File: src/rtl/sort4_cmp_sequencer.sv
// ============================================================================
// Module   : sort4_cmp_sequencer
// Brief    : 4-byte bubble sorter driving an external 8-bit magnitude comparator
// Revision : 1.0 - initial release
// ============================================================================
`default_nettype none

module sort4_cmp_sequencer #(
  parameter bit DESCENDING = 1'b0
) (
  input  logic        clk,
  input  logic        rst_n,
  input  logic        in_valid,
  output logic        in_ready,
  input  logic [31:0] in_data,
  output logic [7:0]  cmp_a,
  output logic [7:0]  cmp_b,
  input  logic [1:0]  cmp_res,
  output logic        out_valid,
  input  logic        out_ready,
  output logic [31:0] out_data,
  output logic [2:0]  swap_count
);

  typedef enum logic [1:0] {
    S_IDLE = 2'd0,
    S_SORT = 2'd1,
    S_DONE = 2'd2
  } state_t;

  localparam logic [2:0] C_LAST_STEP = 3'd5;

  state_t           r_state;
  state_t           w_state_nxt;
  logic [2:0]       r_step;
  logic [3:0][7:0]  r_bytes;
  logic [2:0]       r_swap_count;
  logic [1:0]       w_idx;
  logic [1:0]       w_idx_hi;
  logic             w_load;
  logic             w_swap;

  // Fixed schedule: (0,1),(1,2),(2,3),(0,1),(1,2),(0,1)
  always_comb begin
    case (r_step)
      3'd0, 3'd3, 3'd5: w_idx = 2'd0;
      3'd1, 3'd4:       w_idx = 2'd1;
      default:          w_idx = 2'd2;
    endcase
  end

  assign w_idx_hi = w_idx + 2'd1;

  always_ff @(posedge clk or negedge rst_n) begin
    if (!rst_n) begin
      r_state <= S_IDLE;
    end else begin
      r_state <= w_state_nxt;
    end
  end

  always_comb begin
    w_state_nxt = r_state;
    in_ready    = 1'b0;
    out_valid   = 1'b0;
    cmp_a       = 8'h00;
    cmp_b       = 8'h00;
    w_load      = 1'b0;
    w_swap      = 1'b0;
    case (r_state)
      S_IDLE: begin
        in_ready = 1'b1;
        if (in_valid) begin
          w_load      = 1'b1;
          w_state_nxt = S_SORT;
        end
      end
      S_SORT: begin
        cmp_a = r_bytes[w_idx];
        cmp_b = r_bytes[w_idx_hi];
        // Equal results (bit 1 set, including the illegal 2'b11) never swap
        w_swap = DESCENDING ? (cmp_res == 2'b00) : (cmp_res == 2'b01);
        if (r_step == C_LAST_STEP) begin
          w_state_nxt = S_DONE;
        end
      end
      S_DONE: begin
        out_valid = 1'b1;
        if (out_ready) begin
          w_state_nxt = S_IDLE;
        end
      end
      default: begin
        w_state_nxt = S_IDLE;
      end
    endcase
  end

  always_ff @(posedge clk or negedge rst_n) begin
    if (!rst_n) begin
      r_step       <= 3'd0;
      r_bytes      <= '0;
      r_swap_count <= 3'd0;
    end else if (w_load) begin
      r_step       <= 3'd0;
      r_bytes      <= in_data;
      r_swap_count <= 3'd0;
    end else if (r_state == S_SORT) begin
      r_step <= r_step + 3'd1;
      if (w_swap) begin
        r_bytes[w_idx]    <= r_bytes[w_idx_hi];
        r_bytes[w_idx_hi] <= r_bytes[w_idx];
        r_swap_count      <= r_swap_count + 3'd1;
      end
    end
  end

  assign out_data   = r_bytes;
  assign swap_count = r_swap_count;

endmodule

`default_nettype wire

File: config.mk
export PLATFORM = ihp-sg13g2
export DESIGN_NAME = sort4_cmp_sequencer
export DESIGN_NICKNAME = d
export VERILOG_FILES = /design/src/rtl/sort4_cmp_sequencer.sv
export SDC_FILE = /design/constraint.sdc
export NUM_CORES = 1
export LEC_CHECK = 0
export BUFFER_PORTS_ARGS = -buffer_cell sg13g2_buf_4
export CORE_UTILIZATION = 54
export DETAILED_ROUTE_END_ITERATION = 12
export GPL_TIMING_DRIVEN = 0
export PLACE_DENSITY = 0.83
export SLEW_MARGIN = 40
export SYNTH_ARGS = -nofsm -noshare
export SYNTH_HDL_FRONTEND = slang
export SYNTH_SLANG_ARGS = --single-unit
export TNS_END_PERCENT = 5
File: constraint.sdc
create_clock -name clk -period 1.3 [get_ports clk]
set_input_delay 0.065 -clock clk [delete_from_list [all_inputs] [get_ports clk]]
set_output_delay 0.065 -clock clk [all_outputs]
set_load 0.005 [all_outputs]
File: ihp-sg13g2_excerpts/config.mk
# Some lines of ihp-sg13g2/config.mk
# A value set with ?= is a default, which the design's own settings replace.
export DONT_USE_CELLS += \
sg13g2_lgcp_1 \
sg13g2_sighold \
sg13g2_slgcp_1 \
sg13g2_dfrbp_2
export CORE_MARGIN ?= 17.5
export PLACE_DENSITY ?= 0.65
export MIN_ROUTING_LAYER    ?= Metal2
export MAX_ROUTING_LAYER    ?= Metal5
File: ihp-sg13g2_excerpts/tech.lef
# Some lines of ihp-sg13g2/lef/sg13g2_tech.lef
LAYER Metal1
  TYPE ROUTING ;
  DIRECTION HORIZONTAL ;
  PITCH 0.42 ;
  WIDTH 0.16 ;
END Metal1
LAYER Metal2
  TYPE ROUTING ;
  DIRECTION VERTICAL ;
  PITCH 0.48 ;
  WIDTH 0.20 ;
END Metal2
LAYER Metal3
  TYPE ROUTING ;
  DIRECTION HORIZONTAL ;
  PITCH 0.42 ;
  WIDTH 0.20 ;
END Metal3
LAYER Metal4
  TYPE ROUTING ;
  DIRECTION VERTICAL ;
  PITCH 0.48 ;
  WIDTH 0.20 ;
END Metal4
LAYER Metal5
  TYPE ROUTING ;
  DIRECTION HORIZONTAL ;
  PITCH 0.42 ;
  WIDTH 0.20 ;
END Metal5
# Some lines of ihp-sg13g2/lef/sg13g2_stdcell.lef
SITE CoreSite
  CLASS CORE ;
  SIZE 0.48 BY 3.78 ;
END CoreSite
File: ihp-sg13g2_excerpts/setRC.tcl
# Some lines of ihp-sg13g2/setRC.tcl
# Resistance in kohm and capacitance in pF, per um of wire. Final timing uses extracted values instead.
set_layer_rc -layer Metal2 -resistance 2.53519E-03 -capacitance 1.69121E-04
set_layer_rc -layer Metal3 -resistance 1.54329E-03 -capacitance 1.82832E-04
set_layer_rc -layer Metal4 -resistance 6.31424E-04 -capacitance 1.66454E-04
set_layer_rc -layer Metal5 -resistance 6.84051E-04 -capacitance 8.57431E-05
set_wire_rc -signal -resistance 2.07259E-03 -capacitance 1.73072E-04
set_wire_rc -clock -resistance 2.48603E-03 -capacitance 1.44812E-04
File: ihp-sg13g2_excerpts/cells.lib
/* An excerpt, not the whole library; the values are those that the flow read. Cells: for some kinds
   of gate, the type with the most instances after synthesis of the first run. It also covers part
   of the worst setup path after layout of the first run. Delay tables are given for some arcs of
   that path, cut to the rows and columns near its slews and loads. The other tables are samples,
   cut to their first index points. Other cells, attributes and tables are omitted. */
/* ihp-sg13g2/lib/sg13g2_stdcell_typ_1p20V_25C.lib */
library (sg13g2_stdcell_typ_1p20V_25C) {
  delay_model : table_lookup;
  capacitive_load_unit (1,pf);
  leakage_power_unit : "1pW";
  time_unit : "1ns";
  voltage_unit : "1V";
  nom_temperature : 25;
  nom_voltage : 1.2;
  operating_conditions (sg13g2_stdcell_typ_1p20V_25C) {
    process : 1;
    temperature : 25;
    voltage : 1.2;
  }
  power_lut_template (POWER_7x7ds1) {
    variable_1 : input_transition_time;
    variable_2 : total_output_net_capacitance;
  }
  lu_table_template (TIMING_DELAY_7x7ds1) {
    variable_1 : input_net_transition;
    variable_2 : total_output_net_capacitance;
  }
  power_lut_template (passive_POWER_7x1ds1) {
    variable_1 : input_transition_time;
  }
  cell (sg13g2_a21oi_1) {
    area : 9.072;
    pin (Y) {
      direction : "output";
      function : "!((A1*A2)+B1)";
      max_capacitance : 0.3;
      timing () {
        related_pin : "A2";
        timing_sense : negative_unate;
        timing_type : combinational;
        cell_rise (TIMING_DELAY_7x7ds1) {
          index_1 ("0.0186, 0.0966");
          index_2 ("0.001, 0.0234");
          values ( \
            "0.0549455, 0.186451", \
            "0.0831245, 0.219637" \
          );
        }
      }
    }
    pin (A1) {
      direction : "input";
      capacitance : 0.00301392;
    }
    pin (A2) {
      direction : "input";
      capacitance : 0.00304949;
    }
    pin (B1) {
      direction : "input";
      capacitance : 0.00287829;
    }
  }
  cell (sg13g2_buf_4) {
    area : 14.5152;
    pin (X) {
      direction : "output";
      function : "A";
      max_capacitance : 1.2;
      timing () {
        related_pin : "A";
        timing_sense : positive_unate;
        timing_type : combinational;
        cell_rise (TIMING_DELAY_7x7ds1) {
          index_1 ("0.0186, 0.0966, 0.174");
          index_2 ("0.001, 0.0936, 0.156");
          values ( \
            "0.0708627, 0.146472, 0.190494", \
            "0.112562, 0.189354, 0.233147", \
            "0.142069, 0.221334, 0.264958" \
          );
        }
      }
    }
    pin (A) {
      direction : "input";
      capacitance : 0.00370215;
    }
  }
  cell (sg13g2_dfrbpq_1) {
    area : 48.9888;
    cell_leakage_power : 510.516;
    pin (Q) {
      direction : "output";
      function : "IQ";
      max_capacitance : 0.3;
    }
    pin (CLK) {
      direction : "input";
      capacitance : 0.00276968;
      internal_power () {
        rise_power (passive_POWER_7x1ds1) {
          index_1 ("0.0186, 0.0966, 0.174");
          values ( \
            "0.0110468, 0.0106605, 0.0106869" \
          );
        }
      }
    }
    pin (D) {
      direction : "input";
      capacitance : 0.00141962;
    }
    pin (RESET_B) {
      direction : "input";
      capacitance : 0.00508666;
    }
    ff (IQ,IQN) {
      clear : "RESET_B'";
      clocked_on : "CLK";
      next_state : "D";
    }
  }
  cell (sg13g2_dfrbpq_2) {
    area : 50.8032;
    pin (Q) {
      direction : "output";
      function : "IQ";
      max_capacitance : 0.6;
      timing () {
        related_pin : "CLK";
        timing_sense : non_unate;
        timing_type : rising_edge;
        cell_rise (TIMING_DELAY_7x7ds1) {
          index_1 ("0.0186, 0.0966");
          index_2 ("0.001, 0.0468");
          values ( \
            "0.167479, 0.239245", \
            "0.205028, 0.276785" \
          );
        }
      }
    }
    pin (CLK) {
      direction : "input";
      capacitance : 0.00277906;
    }
    pin (D) {
      direction : "input";
      capacitance : 0.00142328;
    }
    pin (RESET_B) {
      direction : "input";
      capacitance : 0.00513072;
    }
    ff (IQ,IQN) {
      clear : "RESET_B'";
      clocked_on : "CLK";
      next_state : "D";
    }
  }
  cell (sg13g2_nand2_1) {
    area : 7.2576;
    cell_leakage_power : 81.2456;
    pin (Y) {
      direction : "output";
      function : "!(A*B)";
      max_capacitance : 0.3;
    }
    pin (A) {
      direction : "input";
      capacitance : 0.00288593;
    }
    pin (B) {
      direction : "input";
      capacitance : 0.00297812;
    }
  }
  cell (sg13g2_nor2_1) {
    area : 7.2576;
    cell_leakage_power : 82.9235;
    pin (Y) {
      direction : "output";
      function : "!(A+B)";
      max_capacitance : 0.3;
    }
    pin (A) {
      direction : "input";
      capacitance : 0.00304068;
    }
    pin (B) {
      direction : "input";
      capacitance : 0.00291906;
    }
  }
  cell (sg13g2_nor2_2) {
    area : 10.8864;
    pin (Y) {
      direction : "output";
      function : "!(A+B)";
      max_capacitance : 0.3;
      timing () {
        related_pin : "B";
        timing_sense : negative_unate;
        timing_type : combinational;
        cell_rise (TIMING_DELAY_7x7ds1) {
          index_1 ("0.0966, 0.174");
          index_2 ("0.001, 0.0234");
          values ( \
            "0.0515849, 0.133242", \
            "0.062146, 0.161613" \
          );
        }
      }
    }
    pin (A) {
      direction : "input";
      capacitance : 0.00580332;
    }
    pin (B) {
      direction : "input";
      capacitance : 0.00560432;
    }
  }
  cell (sg13g2_o21ai_1) {
    area : 9.072;
    cell_leakage_power : 126.64;
    pin (Y) {
      direction : "output";
      function : "!((A1+A2)*B1)";
      max_capacitance : 0.3;
      internal_power () {
        related_pin : "B1";
        rise_power (POWER_7x7ds1) {
          index_1 ("0.0186, 0.0966, 0.174");
          index_2 ("0.001, 0.0234");
          values ( \
            "0.00172614, 0.00224959", \
            "0.00156982, 0.00200902", \
            "0.00172095, 0.00186158" \
          );
        }
      }
    }
    pin (A1) {
      direction : "input";
      capacitance : 0.00337155;
    }
    pin (A2) {
      direction : "input";
      capacitance : 0.0033406;
    }
    pin (B1) {
      direction : "input";
      capacitance : 0.00320963;
    }
  }
}
; ---- Word level (Yosys, flattened, before mapping)
; Cells that the tools add are included.
[word_totals]
mem_count = 0
elab_cells = 64
rom_bits = 0
latchBits = 0
regBits = 40
out_inout_bits = 53
ram_bits = 0
[classes]
n_bitwise = 0
reduce_logical = 10
order_cmp = 4
div = 0
shifts = 0
mux = 30
eq_ne = 10
n_mul = 0
addsub = 3
[ops]
columns = operator, count
row1 = $mux 32, 3
row2 = $bwmux 32, 2
row3 = $mux 8, 6
row4 = $bmux 8 s2, 2
row5 = $demux 8 s2, 2
row6 = $mux 3, 5
row7 = $add 3x1->3 const B, 2
row8 = $eq 3x3->1 const B, 2
row9 = $lt 2x3->1 const B, 2
row10 = $mux 2, 3
row11 = $ne 2x2->1 const B, 3
row12 = $pmux 2 s3, 1
row13 = $mux 1, 5
row14 = $eq 2x1->1 const B, 2
row15 = $ge 2x1->1 const B, 2
row16 = $pmux 2 s2, 1
row17 = $reduce_bool 2->1, 2
row18 = $eq 3x1->1 const B, 1
row19 = $eq 3x2->1 const B, 1
row20 = $logic_not 3->1, 1
row21 = $reduce_and 3->1, 1
row22 = $reduce_or 3->1, 1
row23 = $add 2x1->2 const B, 1
row24 = $eq 2x2->1 const B, 1
row25 = other kinds (4), 5

; ---- Logic depth before layout (Yosys ltp)
; Gate-level depths: netlist of the first run.
[logic_depth]
ltp_word = 12
mapped_depth = 8

; ---- Least setup slack after synthesis of the first run
; Ideal clock, no wire load.
[synth_timing]
path_kind = reg-to-reg
from = reg r_step[2]
to = reg r_bytes (netlist bit out_data[20])
path_stages_with_launch = 7
setup_ns = 0.119
synth_period_minus_slack_ns = 1.072
arrival_ns = 0.952
setup_slack_ns = 0.228
cell_sequence = dfrbpq_1 -> buf_16 -> xnor2_1 -> nor2_2 -> a22oi_1 -> o21ai_1 -> a21o_1
[synth_between]
elab_chain_len = 12
elab_cells_between_ends = 28
cone_classes = add/sub: 1 / order compare: 4 / eq/ne: 4 / mux: 14 / reduce/logical: 5
[synth_lines]
columns = element, line_no
row1 = from (decl), 35  ; logic [2:0] r_step;
row2 = from (signal assigned), 109  ; r_step <= r_step + 3'd1;
row3 = $eq 3x3->1 (tied with other cells), 45  ; case (r_step)
row4 = $reduce_or 3->1 / $reduce_or 2->1 (equally long branches), 45
row5 = $pmux 2 s2 *, 45
row6 = $add 2x1->2 (tied with other cells), 52  ; assign w_idx_hi = w_idx + 2'd1;
row7 = $lt 2x3->1 (implied by the code) (tied with other cells), 112  ; r_bytes[w_idx_hi] <= r_bytes[w_idx];
row8 = $logic_and 1x1->1 (implied by the code) / $mux 8 (equally long branches), "112, 111"
row9 = $mux 8 (implied by the code) / $demux 8 s2 (equally long branches), "112, 111"
row10 = $demux 8 s2 / $bwmux 32 (equally long branches), "112, 111"
row11 = $bwmux 32 *, 112
row12 = $mux 32 *, 110  ; if (w_swap) begin
row13 = $mux 32 *, 108  ; end else if (r_state == S_SORT) begin
row14 = $mux 32 *, 104  ; end else if (w_load) begin
row15 = to (signal assigned), 106  ; r_bytes <= in_data;
row16 = "to (signal, indexed assignment)", 111  ; r_bytes[w_idx] <= r_bytes[w_idx_hi];
row17 = "to (signal, indexed assignment)", 112
row18 = to (decl), 36  ; logic [3:0][7:0] r_bytes;
; Every way passes the cells marked *; elsewhere a longest branch is shown, timed or not. The select of a mux whose other input is x is not followed.
; A chain may end at the register's enable or synchronous reset.

; ---- Final worst setup path of the first run
[layout_timing]
from = reg r_step[2]
to = out cmp_a[5]
[layout_between]
elab_chain_len = 6
elab_cells_between_ends = 11
cone_classes = eq/ne: 4 / mux: 4 / reduce/logical: 3
[layout_lines]
columns = element, line_no
row1 = $eq 3x3->1 (tied with other cells), 45
row2 = $reduce_or 3->1 / $reduce_or 2->1 (equally long branches), 45
row3 = $pmux 2 s2 *, 45
row4 = $bmux 8 s2 *, 79  ; cmp_a = r_bytes[w_idx];
row5 = $mux 8 (implied by the code) *, 79
row6 = $mux 8 *, 70  ; case (r_state)
row7 = to (decl), 16  ; output logic [7:0] cmp_a,
; Marked as above.

; ---- The excerpt's cells in the synthesized netlist of the first run
[synth_cells_by_type]
columns = cell, count, total_area_um2
row1 = nand2_1, 54, 391.9
row2 = o21ai_1, 49, 444.5
row3 = nor2_1, 49, 355.6
row4 = dfrbpq_1, 40, 1959.6
row5 = a21oi_1, 5, 45.4
row6 = nor2_2, 2, 21.8
row7 = types not in the excerpt (22), 176, 1877.0
row8 = total, 375, 5095.7

; ---- Slew, load and delay along the final worst setup path of the first run
; With extracted wires. A load is pins plus wire; the timer also models wire resistance, so a delay can differ from the table's value at that load.
[layout_launch]
path_kind = reg-to-output
launch_clk_at_ns = 0.2305
[layout_arcs]
columns = cell, pins, edge_in_out, input_wire_delay_ns, input_slew_ns, output_load_pF, arc_delay_ns, out_arrival_ns
row1 = dfrbpq_2, CLK->Q, rise->rise, 0.0000, 0.0550, 0.0234, 0.2199, 0.4504
row2 = buf_1, A->X, rise->rise, 0.0002, 0.0593, 0.0200, 0.1226, 0.5733
row3 = xnor2_1, A->Y, rise->fall, 0.0005, 0.0891, 0.0172, 0.1483, 0.7220
row4 = nor2_2, B->Y, fall->rise, 0.0003, 0.1189, 0.0192, 0.1251, 0.8474
row5 = buf_8, A->X, rise->rise, 0.0004, 0.1088, 0.0202, 0.1052, 0.9530
row6 = buf_4, A->X, rise->rise, 0.0002, 0.0274, 0.0514, 0.1165, 1.0697
row7 = a22oi_1, B1->Y, rise->fall, 0.0002, 0.0658, 0.0046, 0.0712, 1.1412
row8 = a21oi_1, A2->Y, fall->rise, 0.0000, 0.0802, 0.0082, 0.1204, 1.2616
row9 = buf_4, A->X, rise->rise, 0.0001, 0.1134, 0.0100, 0.1265, 1.3882
[layout_capture]
arrival_ns = 1.3884
required_ns = 1.2350
setup_slack_ns = -0.1534

==> metrics.txt, run 1 <==
Max Slew Vio Count 0; Layout area overhead 48.2%; global-route wire length before repair roughly 25 mm; Power Dens Cells 1220 nW/um2; cell row count 25; DRT iter0 DRCs between 400 and 500; ant diodes 0; hold path depth 3; Initial Utilization between 50 and 60%; tap cells 0; final period utilization 112%; wire per inst 34.4 um; fmax 688 MHz; final std cells w/o fill between 500 and 600; # IOs 91; Post-Synthesis Net Count ~410; top cells by area, synth dfrbpq_1 38%, o21ai_1 8.7%, nand2_1 7.7%; maximum VDD drop about 15000 uV; storage element area approximately 2000 um2; share of layout cells above drive strength 1 between 30% and 40%; DP Area roughly 6600 um2; Clock Latency Late Sink 0.23 ns; top-area cell type share of the netlist area between 30% and 40%; Pre-antenna DRT Iters 5; Setup Skew between 0.015 and 0.02 ns; die height approximately 130 um; largest net degree at the start of global routing 9; Power Total slightly above 0.009 W; CTS tree done; DR vias ~3.7k; Multi-input gate area a little over 3000 um2; GRT Overall Usage about an eighth; Rel. slew slack approximately nine tenths; Avg Cell Area, Syn approximately 14 um2; reg2reg setup slack -0.08 ns; cell area after layout about 7600 um2; unrepaired setup endpoints after global routing yes; antenna violation net count after detailed routing 0; Routed Metal2 length 8.05 mm; Worst EP arrival 1.39 ns; routed wire length 17.9 mm; Num CTS Buffers 9; Reg-to-Reg Start r_step[1]; Cells after Synth between 300 and 400; Die X around 130 um; flops & latches, synth 40; Worst Reg-to-Reg Cells 10; DR vias/cell between 7 and 8; TritonCTS Sinks 40; status complete, but fails checks; Critical R2R Capture out_data[6]; number of setup violations in the final report 23; gr ovfl total 0; path type of the worst min-delay path in2reg; CP Capture Type output port; DR WL Metal4 2.41 mm; clk slew on worst S/H paths ~0.060 ns; Synth area leader dfrbpq_1; Placed Cells around 500; max-fanout violation count 0; fin nets 559; synth unique cells 28; die footprint approximately 17000 um2; CP required between 1 and 1.5 ns; placeable core area roughly 9100 um2; Critical Path Source Type register; post-detail-place hpwl about 11 mm; Yosys Warn Count 1; Setup Crit Path Kind reg2out; CTS Root Cell buf_4; hold path start in_data[1]; maxcap violations 0; fill count between 300 and 400; Residual DRC 0; Max H-tree Level 3; min Tclk post-route 1.45 ns; Seq/Total Area, Yosys 38.5%; Metal3 Wirelength around 7.3 mm; GP Congestion approximately 0.52; number of global-route vias before repair around 3.4k; fin worst setup slack -0.153 ns; P_leak ~170 nW; crit path max fanout 8; Netlist Area Pre-Place between 5000 and 6000 um2; worst hold path endpoint out_data[1]; Hold Violations, Final 0; I/O Buffers 90; initial antenna violation count 0; failing checks negative setup slack; Worst Max-Slew Pin Slew between 0.2 and 0.3 ns; Bufs on Longest Clock Path 2
==> logic make-up after synthesis <==
family	Yosys count	share of synthesized area (%)
buf+inv	29	5.55
flops	40	38.5
mux	6	2.14
compound gates	98	20.1
simple gates	196	32.1
xor+xnor	6	1.71
==> per-stage QoR <==
step / setup slack [ns] / hold slack [ns] / setup TNS (ns) / util, %
finish: -0.153 / 0.0179 / -1.47 / 82.8
global route: -0.229 / 0.00318 / -3.10 / 82.8
CTS: -0.0501 / 0.00218 / -0.446 / 79.3
detailed placement: -0.387 / 0.229 / -9.80 / 72.5
global placement: -0.0374 / 0.228 / -0.0943 / 70.2
floorplan: 0.228 / 0.161 / 0 / -
==> worst max-delay path, cell delays in order, from the launching register on <==
cell,delay (ns)
dfrbpq_2,0.22
buf_1,0.12
xnor2_1,0.15
nor2_2,0.13
buf_8,0.11
buf_4,0.12
a22oi_1,0.07
a21oi_1,0.12
buf_4,0.13
==> per-layer routing <==
layer   vias up  part of all wire, %  track usage (%)
Metal5        -                 0.67                0
Metal4       14                   13             1.46
Metal3      325                   41             18.6
Metal2     1735                   45             32.8
Metal1     1627                    -                -
==> cell type report <==
class,instances,area share [%]
clock buffer,9,1.73
timing repair buffer,138,27.5
buffer,25,4.23
inverter,1,0.0721
multi-input combinational,306,40.5
sequential,40,26.0
==> flip-flops by register name (all words and copies together) (netlist names) <==
name	cells
swap_count	3
r_state	2
r_step	3
out_data	32
==> layout by cell type, fill, tap and decap left out <==
master,n
buf_16,5
nand3_1,16
xnor2_1,2
buf_2,19
nand2_1,52
a21oi_1,2
nor2b_1,17
a21oi_2,4
and2_2,1
inv_1,1
buf_1,24
xor2_1,4
dfrbpq_1,36
dlygate4sd3_1,3
nor4_2,14
dfrbpq_2,4
nand3b_1,1
nand2_2,2
a221oi_1,9
nor2_1,44
nor2_2,7
and4_1,1
buf_4,105
o21ai_1,49
nand2b_1,18
nand2b_2,1
buf_8,16
or2_1,14
mux2_1,6
nor2b_2,2
and2_1,4
nor3_1,2
a22oi_1,24
a21o_1,10
==> power by group <==
group          switching [W]  internal (W)
logic                0.00252       0.00299
clock network       0.000298      0.000254
registers           0.000672       0.00247
==> timing repair <==
item	in CTS	in global routing
setup buffers	12	5
setup endpoints to repair	53	45
pin swaps	19	8
hold buffers	1	2
hold endpoints to repair	1	2
gates resized for setup	78	29
==> synthesized netlist by cell type <==
cell type	n
nand2_1	54
nor2_1	49
o21ai_1	49
dfrbpq_1	40
a22oi_1	24
nor2b_1	19
nand2b_1	18
nand3_1	16
buf_1	15
nor4_1	14
or2_1	14
buf_2	11
a21o_1	10
a221oi_1	9
mux2_1	6
a21oi_1	5
and2_1	5
xor2_1	4
nor2_2	2
nor3_1	2
xnor2_1	2
a21oi_2	1
and4_1	1
buf_16	1
buf_8	1
inv_1	1
nand2b_2	1
nand3b_1	1
==> worst max-delay path by stage <==
stage               from           end  depth (start not counted)
2_1_floorplan  r_step[2]  out_data[20]                          6
3_3_place_gp   r_step[2]      cmp_a[1]                          8
3_5_place_dp   r_step[1]      cmp_a[0]                         10
4_1_cts        r_step[2]      cmp_a[0]                          8
5_1_grt        r_step[2]      cmp_a[5]                          8
6_report       r_step[2]      cmp_a[5]                          8
Power figures use the tool's default switching activity.
==> inputs of run 2 (changes only) <==
CORE_ASPECT_RATIO = 1.25   (was unset)
CTS_BUF_LIST = sg13g2_buf_16   (was unset)
==> metrics.txt, run 2 (synthesis results as in run 1) <==
Max Slew Vio Count 0; CP required ~1.2 ns; die height roughly 140 um; post-detail-place hpwl ~12 mm; tap cells 0; Placed Cells a little under 500; Power Dens Cells roughly 1300 nW/um2; fin worst setup slack -0.0747 ns; P_leak between 150 and 200 nW; status complete, but fails checks; Bufs on Longest Clock Path 2; antenna violation net count after detailed routing 0; min Tclk post-route 1.37 ns; # IOs 91; DR WL Metal4 about 2.2 mm; commonest non-fill, non-tap cells in the layout 98 x buf_4, 52 x nand2_1, 49 x o21ai_1; DR vias/cell between 7 and 8; Routed Metal2 length between 8 and 9 mm; fin nets ~560; reg2reg setup slack -0.01 ns; unrepaired setup endpoints after global routing yes; commonest non-fill, non-tap cell in the layout buf_4; fmax 727 MHz; max-fanout violation count 0; Pre-antenna DRT Iters 5; hold path depth 3; gr ovfl total 0; routed wire length around 18 mm; DR vias 3675; DRT iter0 DRCs ~460; Worst Max-Slew Pin Slew roughly 0.41 ns; Setup Crit Path Kind reg2out; maximum VDD drop ~27000 uV; wire per inst 34.7 um; global-route wire length before repair between 20 and 25 mm; TritonCTS Sinks 40; Metal3 Wirelength 7.11 mm; Residual DRC 0; Power Total around 0.01 W; final std cells w/o fill 517; share of layout cells above drive strength 1 about 33%; Initial Utilization 55.7%; Critical Path Source Type register; Clock Latency Late Sink roughly 0.16 ns; hold path start in_data[12]; post-cts hold buffer count 0; number of setup violations in the final report 7; CP Capture Type output port; Multi-input gate area about 3000 um2; Layout area overhead 51.7%; cell row count 28; path type of the worst min-delay path in2reg; final core utilization 84.5%; ant diodes 0; worst hold path endpoint out_data[12]; failing checks negative setup slack; storage element area approximately 2000 um2; max reg flops 32; crit path max fanout 8; Max H-tree Level 3; GP Congestion around 0.54; Worst Reg-to-Reg Cells 9; number of global-route vias before repair about 3.4k; CTS Root Cell buf_16; fill count roughly 310; final period utilization 106%; die footprint 17500 um2; Reg-to-Reg Start r_step[1]; Hold Violations, Final 0; CTS tree done; Critical R2R Capture out_data[6]; maxcap violations 0; initial antenna violation count 0; pre-CTS worst setup slack -0.429 ns; I/O Buffers 90; placeable core area approximately 9000 um2; Rel. slew slack between 80% and 90%; Worst EP arrival 1.31 ns; clk slew on worst S/H paths around 0.020 ns; largest net degree at the start of global routing 9; Setup Skew about 0.0037 ns; GRT Overall Usage about an eighth; Die X about 120 um; Num CTS Buffers 9
-- run 2: cell types whose count changed in the layout (fill, tap and decap cells not counted), moves of 2 or more --
cell           previous run  this run
nor2_2                    7         5
dlygate4sd3_1             3         0
buf_8                    16        13
buf_4                   105        98
nor2_1                   44        46
buf_1                    24        28
buf_2                    19        17
buf_16                    5        14
-- run 2: area by class of cell --
type	instances	share of cell area, %
multi-input cells	306	39.3
repair buffers	136	25.7
flip-flops and latches	40	25.4
clock buffers	9	5.28
plain buffers	25	4.25
inverters	1	0.0704
-- run 2: where the power goes --
part | total [W] | internal, W | switching, W
Clock | 0.00142 | 0.00100 | 0.000417
Combinational | 0.00544 | 0.00296 | 0.00248
Sequential | 0.00315 | 0.00248 | 0.000671
-- run 2: critical path, stage by stage (launching register included) --
cell and delay (ns):
dfrbpq_2 0.20, buf_8 0.09, buf_16 0.08, buf_16 0.07
buf_16 0.07, nand2_2 0.05, buf_8 0.09, buf_1 0.09
o21ai_1 0.11, nor4_2 0.15, buf_4 0.14
-- run 2: layer usage --
layer | global-route usage (%) | vias up | share of wire (%)
Metal5 | 0 | - | 0.33
Metal1 | - | 1624 | -
Metal3 | 19.0 | 302 | 40
Metal4 | 1.94 | 10 | 12
Metal2 | 33.7 | 1739 | 48
-- run 2: repair_timing --
action | CTS | global route
gates resized for setup | 74 | 20
setup endpoints to repair | 53 | 49
cloned | 0 | 0
setup buffers | 11 | 7
pin swaps | 9 | 15
-- run 2: metrics by stage --
stage               hold slack [ns]  instance area, um2  TNS (ns)
CTS                          0.0573                7520         0
finish                       0.0699                7730    -0.244
global route                 0.0603                7730     -1.42
detailed placement            0.233                6610    -10.24
floorplan                     0.161                5100         0
global placement              0.229                6400   -0.0910
-- run 2: how the worst max path moves through the flow --
stage,start,endpoint,cells after the start
3_3_place_gp,r_step[2],cmp_a[1],8
5_1_grt,r_step[1],cmp_a[1],10
4_1_cts,r_step[1],cmp_a[0],10
3_5_place_dp,r_step[1],cmp_a[0],10
2_1_floorplan,r_step[2],out_data[20],6
6_report,r_step[1],cmp_a[1],10
==> inputs of run 3 (changes only) <==
MAX_ROUTING_LAYER = Metal4   (was unset)
==> metrics.txt, run 3 (synthesis results as in run 1) <==
CTS tree done; Clock Latency Late Sink 0.16 ns; commonest non-fill, non-tap cell in the layout buf_4; global-route wire length before repair 24.9 mm; clk slew on worst S/H paths 0.02 ns; Worst Reg-to-Reg Cells 9; Crit path max-delay family buffers and inverters; Reg-to-Reg Start r_step[2]; GP Congestion 0.675; Rel. slew slack between 80% and 90%; Critical Path Source Type register; routed wire length roughly 17 mm; Worst EP arrival between 1 and 1.5 ns; max reg flops 32; share of total power in the clock network between 10 and 15%; sw frac 35.1%; final period utilization 103%; Slowest Stage Delay on Critical Path about 0.19 ns; hold path depth 3; path type of the worst min-delay path in2reg; fin worst setup slack -0.0373 ns; failing checks negative setup slack; Power Total ~0.01 W; critical path depth 10; fmax 748 MHz; # IOs between 90 and 100; die footprint 17500 um2; placeable core area just over 9000 um2; CP required around 1.2 ns; maxcap violations 0; Pre-antenna DRT Iters 5; initial antenna violation count 0; final std cells w/o fill about 510; share of layout cells above drive strength 1 roughly 35%; post-cts hold buffer count 0; Power Dens Cells 1290 nW/um2; unrepaired setup endpoints after global routing yes; internal power 0.00644 W; commonest non-fill, non-tap cells in the layout 98 x buf_4, 52 x nand2_1, 49 x o21ai_1; Slowest-stage cell, CP dfrbpq_2; wire per inst about 33 um; cell row count 28; die height around 140 um; largest net degree at the start of global routing 9; post-detail-place hpwl 11.6 mm; Psw around 0.0035 W; power share of the sequential group roughly a third; Setup Crit Path Kind reg2out; CP Launch Point r_step[1]; I/O Buffers 90; Initial Utilization a little under three fifths; Hold Violations, Final 0; DP Area about 6600 um2; maximum VDD drop 19800 uV; cell area after layout 7710 um2; number of setup violations in the final report 6; Layout area overhead 51.4%; status complete, but fails checks; crit path cell chain buf_8 > buf_16 > buf_16 > buf_16 > nand2_2 > buf_8 > buf_1 > o21ai_1 > nor4_2 > buf_4; Setup Skew about 0.003 ns; gr ovfl total 0; Num CTS Buffers 9; hold path start in_data[12]; Max H-tree Level 3; Worst Max-Slew Pin Slew 0.463 ns; TritonCTS Sinks 40; min Tclk post-route between 1 and 1.5 ns; fin nets 553; DR vias between 3k and 4k; tap cells 0; number of global-route vias before repair ~3.4k; crit path max fanout 8; antenna violation net count after detailed routing 0; combinational power share 54.3%; crit path buf inv count 7; Post-Route Setup TNS -0.111 ns; ant diodes 0; DRT iter0 DRCs 392; max-fanout violation count 0; Placed Cells slightly below 500; CTS Root Cell buf_16; DR vias/cell between 6 and 7; P_leak 177 nW; GRT Overall Usage 18.3%; Worst Hold Slack approximately 0.071 ns; Critical Path Most Common Cell buf_16; CP Capture Type output port; Die X 122 um; Bufs on Longest Clock Path 2; Max Slew Vio Count 0; Residual DRC 0
[run 3: changes by cell type in the layout (fill, tap and decap cells not counted), sizes merged]
cell	change
buf	-4
[run 3: per-layer routing]
layer | routed length (um) | GRT usage (%)
Metal5 | 0 | -
Metal4 | 1780 | 1.83
Metal3 | 6810 | 18.9
Metal2 | 8410 | 33.9
[run 3: stage by stage]
step	utilization [%]	setup slack, ns
after floorplan	-	0.228
after global placement	70.0	-0.0396
after detailed placement	72.2	-0.429
after CTS	82.3	0.000498
after global routing	84.4	-0.0875
final	84.4	-0.0373
[run 3: final cells by class]
class | instances | area (um2)
plain buffers | 25 | 330
repair buffers | 132 | 1960
inverters | 1 | 5.44
clock buffers | 9 | 408
multi-input cells | 306 | 3040
fillers | 307 | 1430
flip-flops and latches | 40 | 1970
[run 3: worst paths after layout]
check,end,slack [ns]
max,cmp_a[1],-0.04
min,out_data[12],0.07
max reg2reg,out_data[6],-0.02
min reg2reg,out_data[28],0.35
max in group asynchronous,out_data[17],0.63
min in group asynchronous,out_data[31],0.11
[run 3: what timing repair did]
action,4_1_cts,5_1_grt
pin swaps,9,10
setup buffers,11,3
resized for setup,74,24
endpoints found under the setup margin,53,49
[run 3: power groups by stage]
stage | clock, W | sequential (W) | combinational [W]
finish | 0.00141 | 0.00313 | 0.00538
global route | 0.00148 | 0.00320 | 0.00575
CTS | 0.00142 | 0.00311 | 0.00494
detailed placement | 0 | 0.00309 | 0.00423
global placement | 0 | 0.00308 | 0.00397
floorplan | 0 | 0.00288 | 0.00226
[run 3: worst reg2reg max path: stages, from the launching register on]
cell and delay, ns:
dfrbpq_2 0.22, buf_16 0.10, nor3_1 0.17, a21o_1 0.12, buf_2 0.12, and2_1 0.10
buf_2 0.08, buf_2 0.14, nor3_1 0.07, a221oi_1 0.08
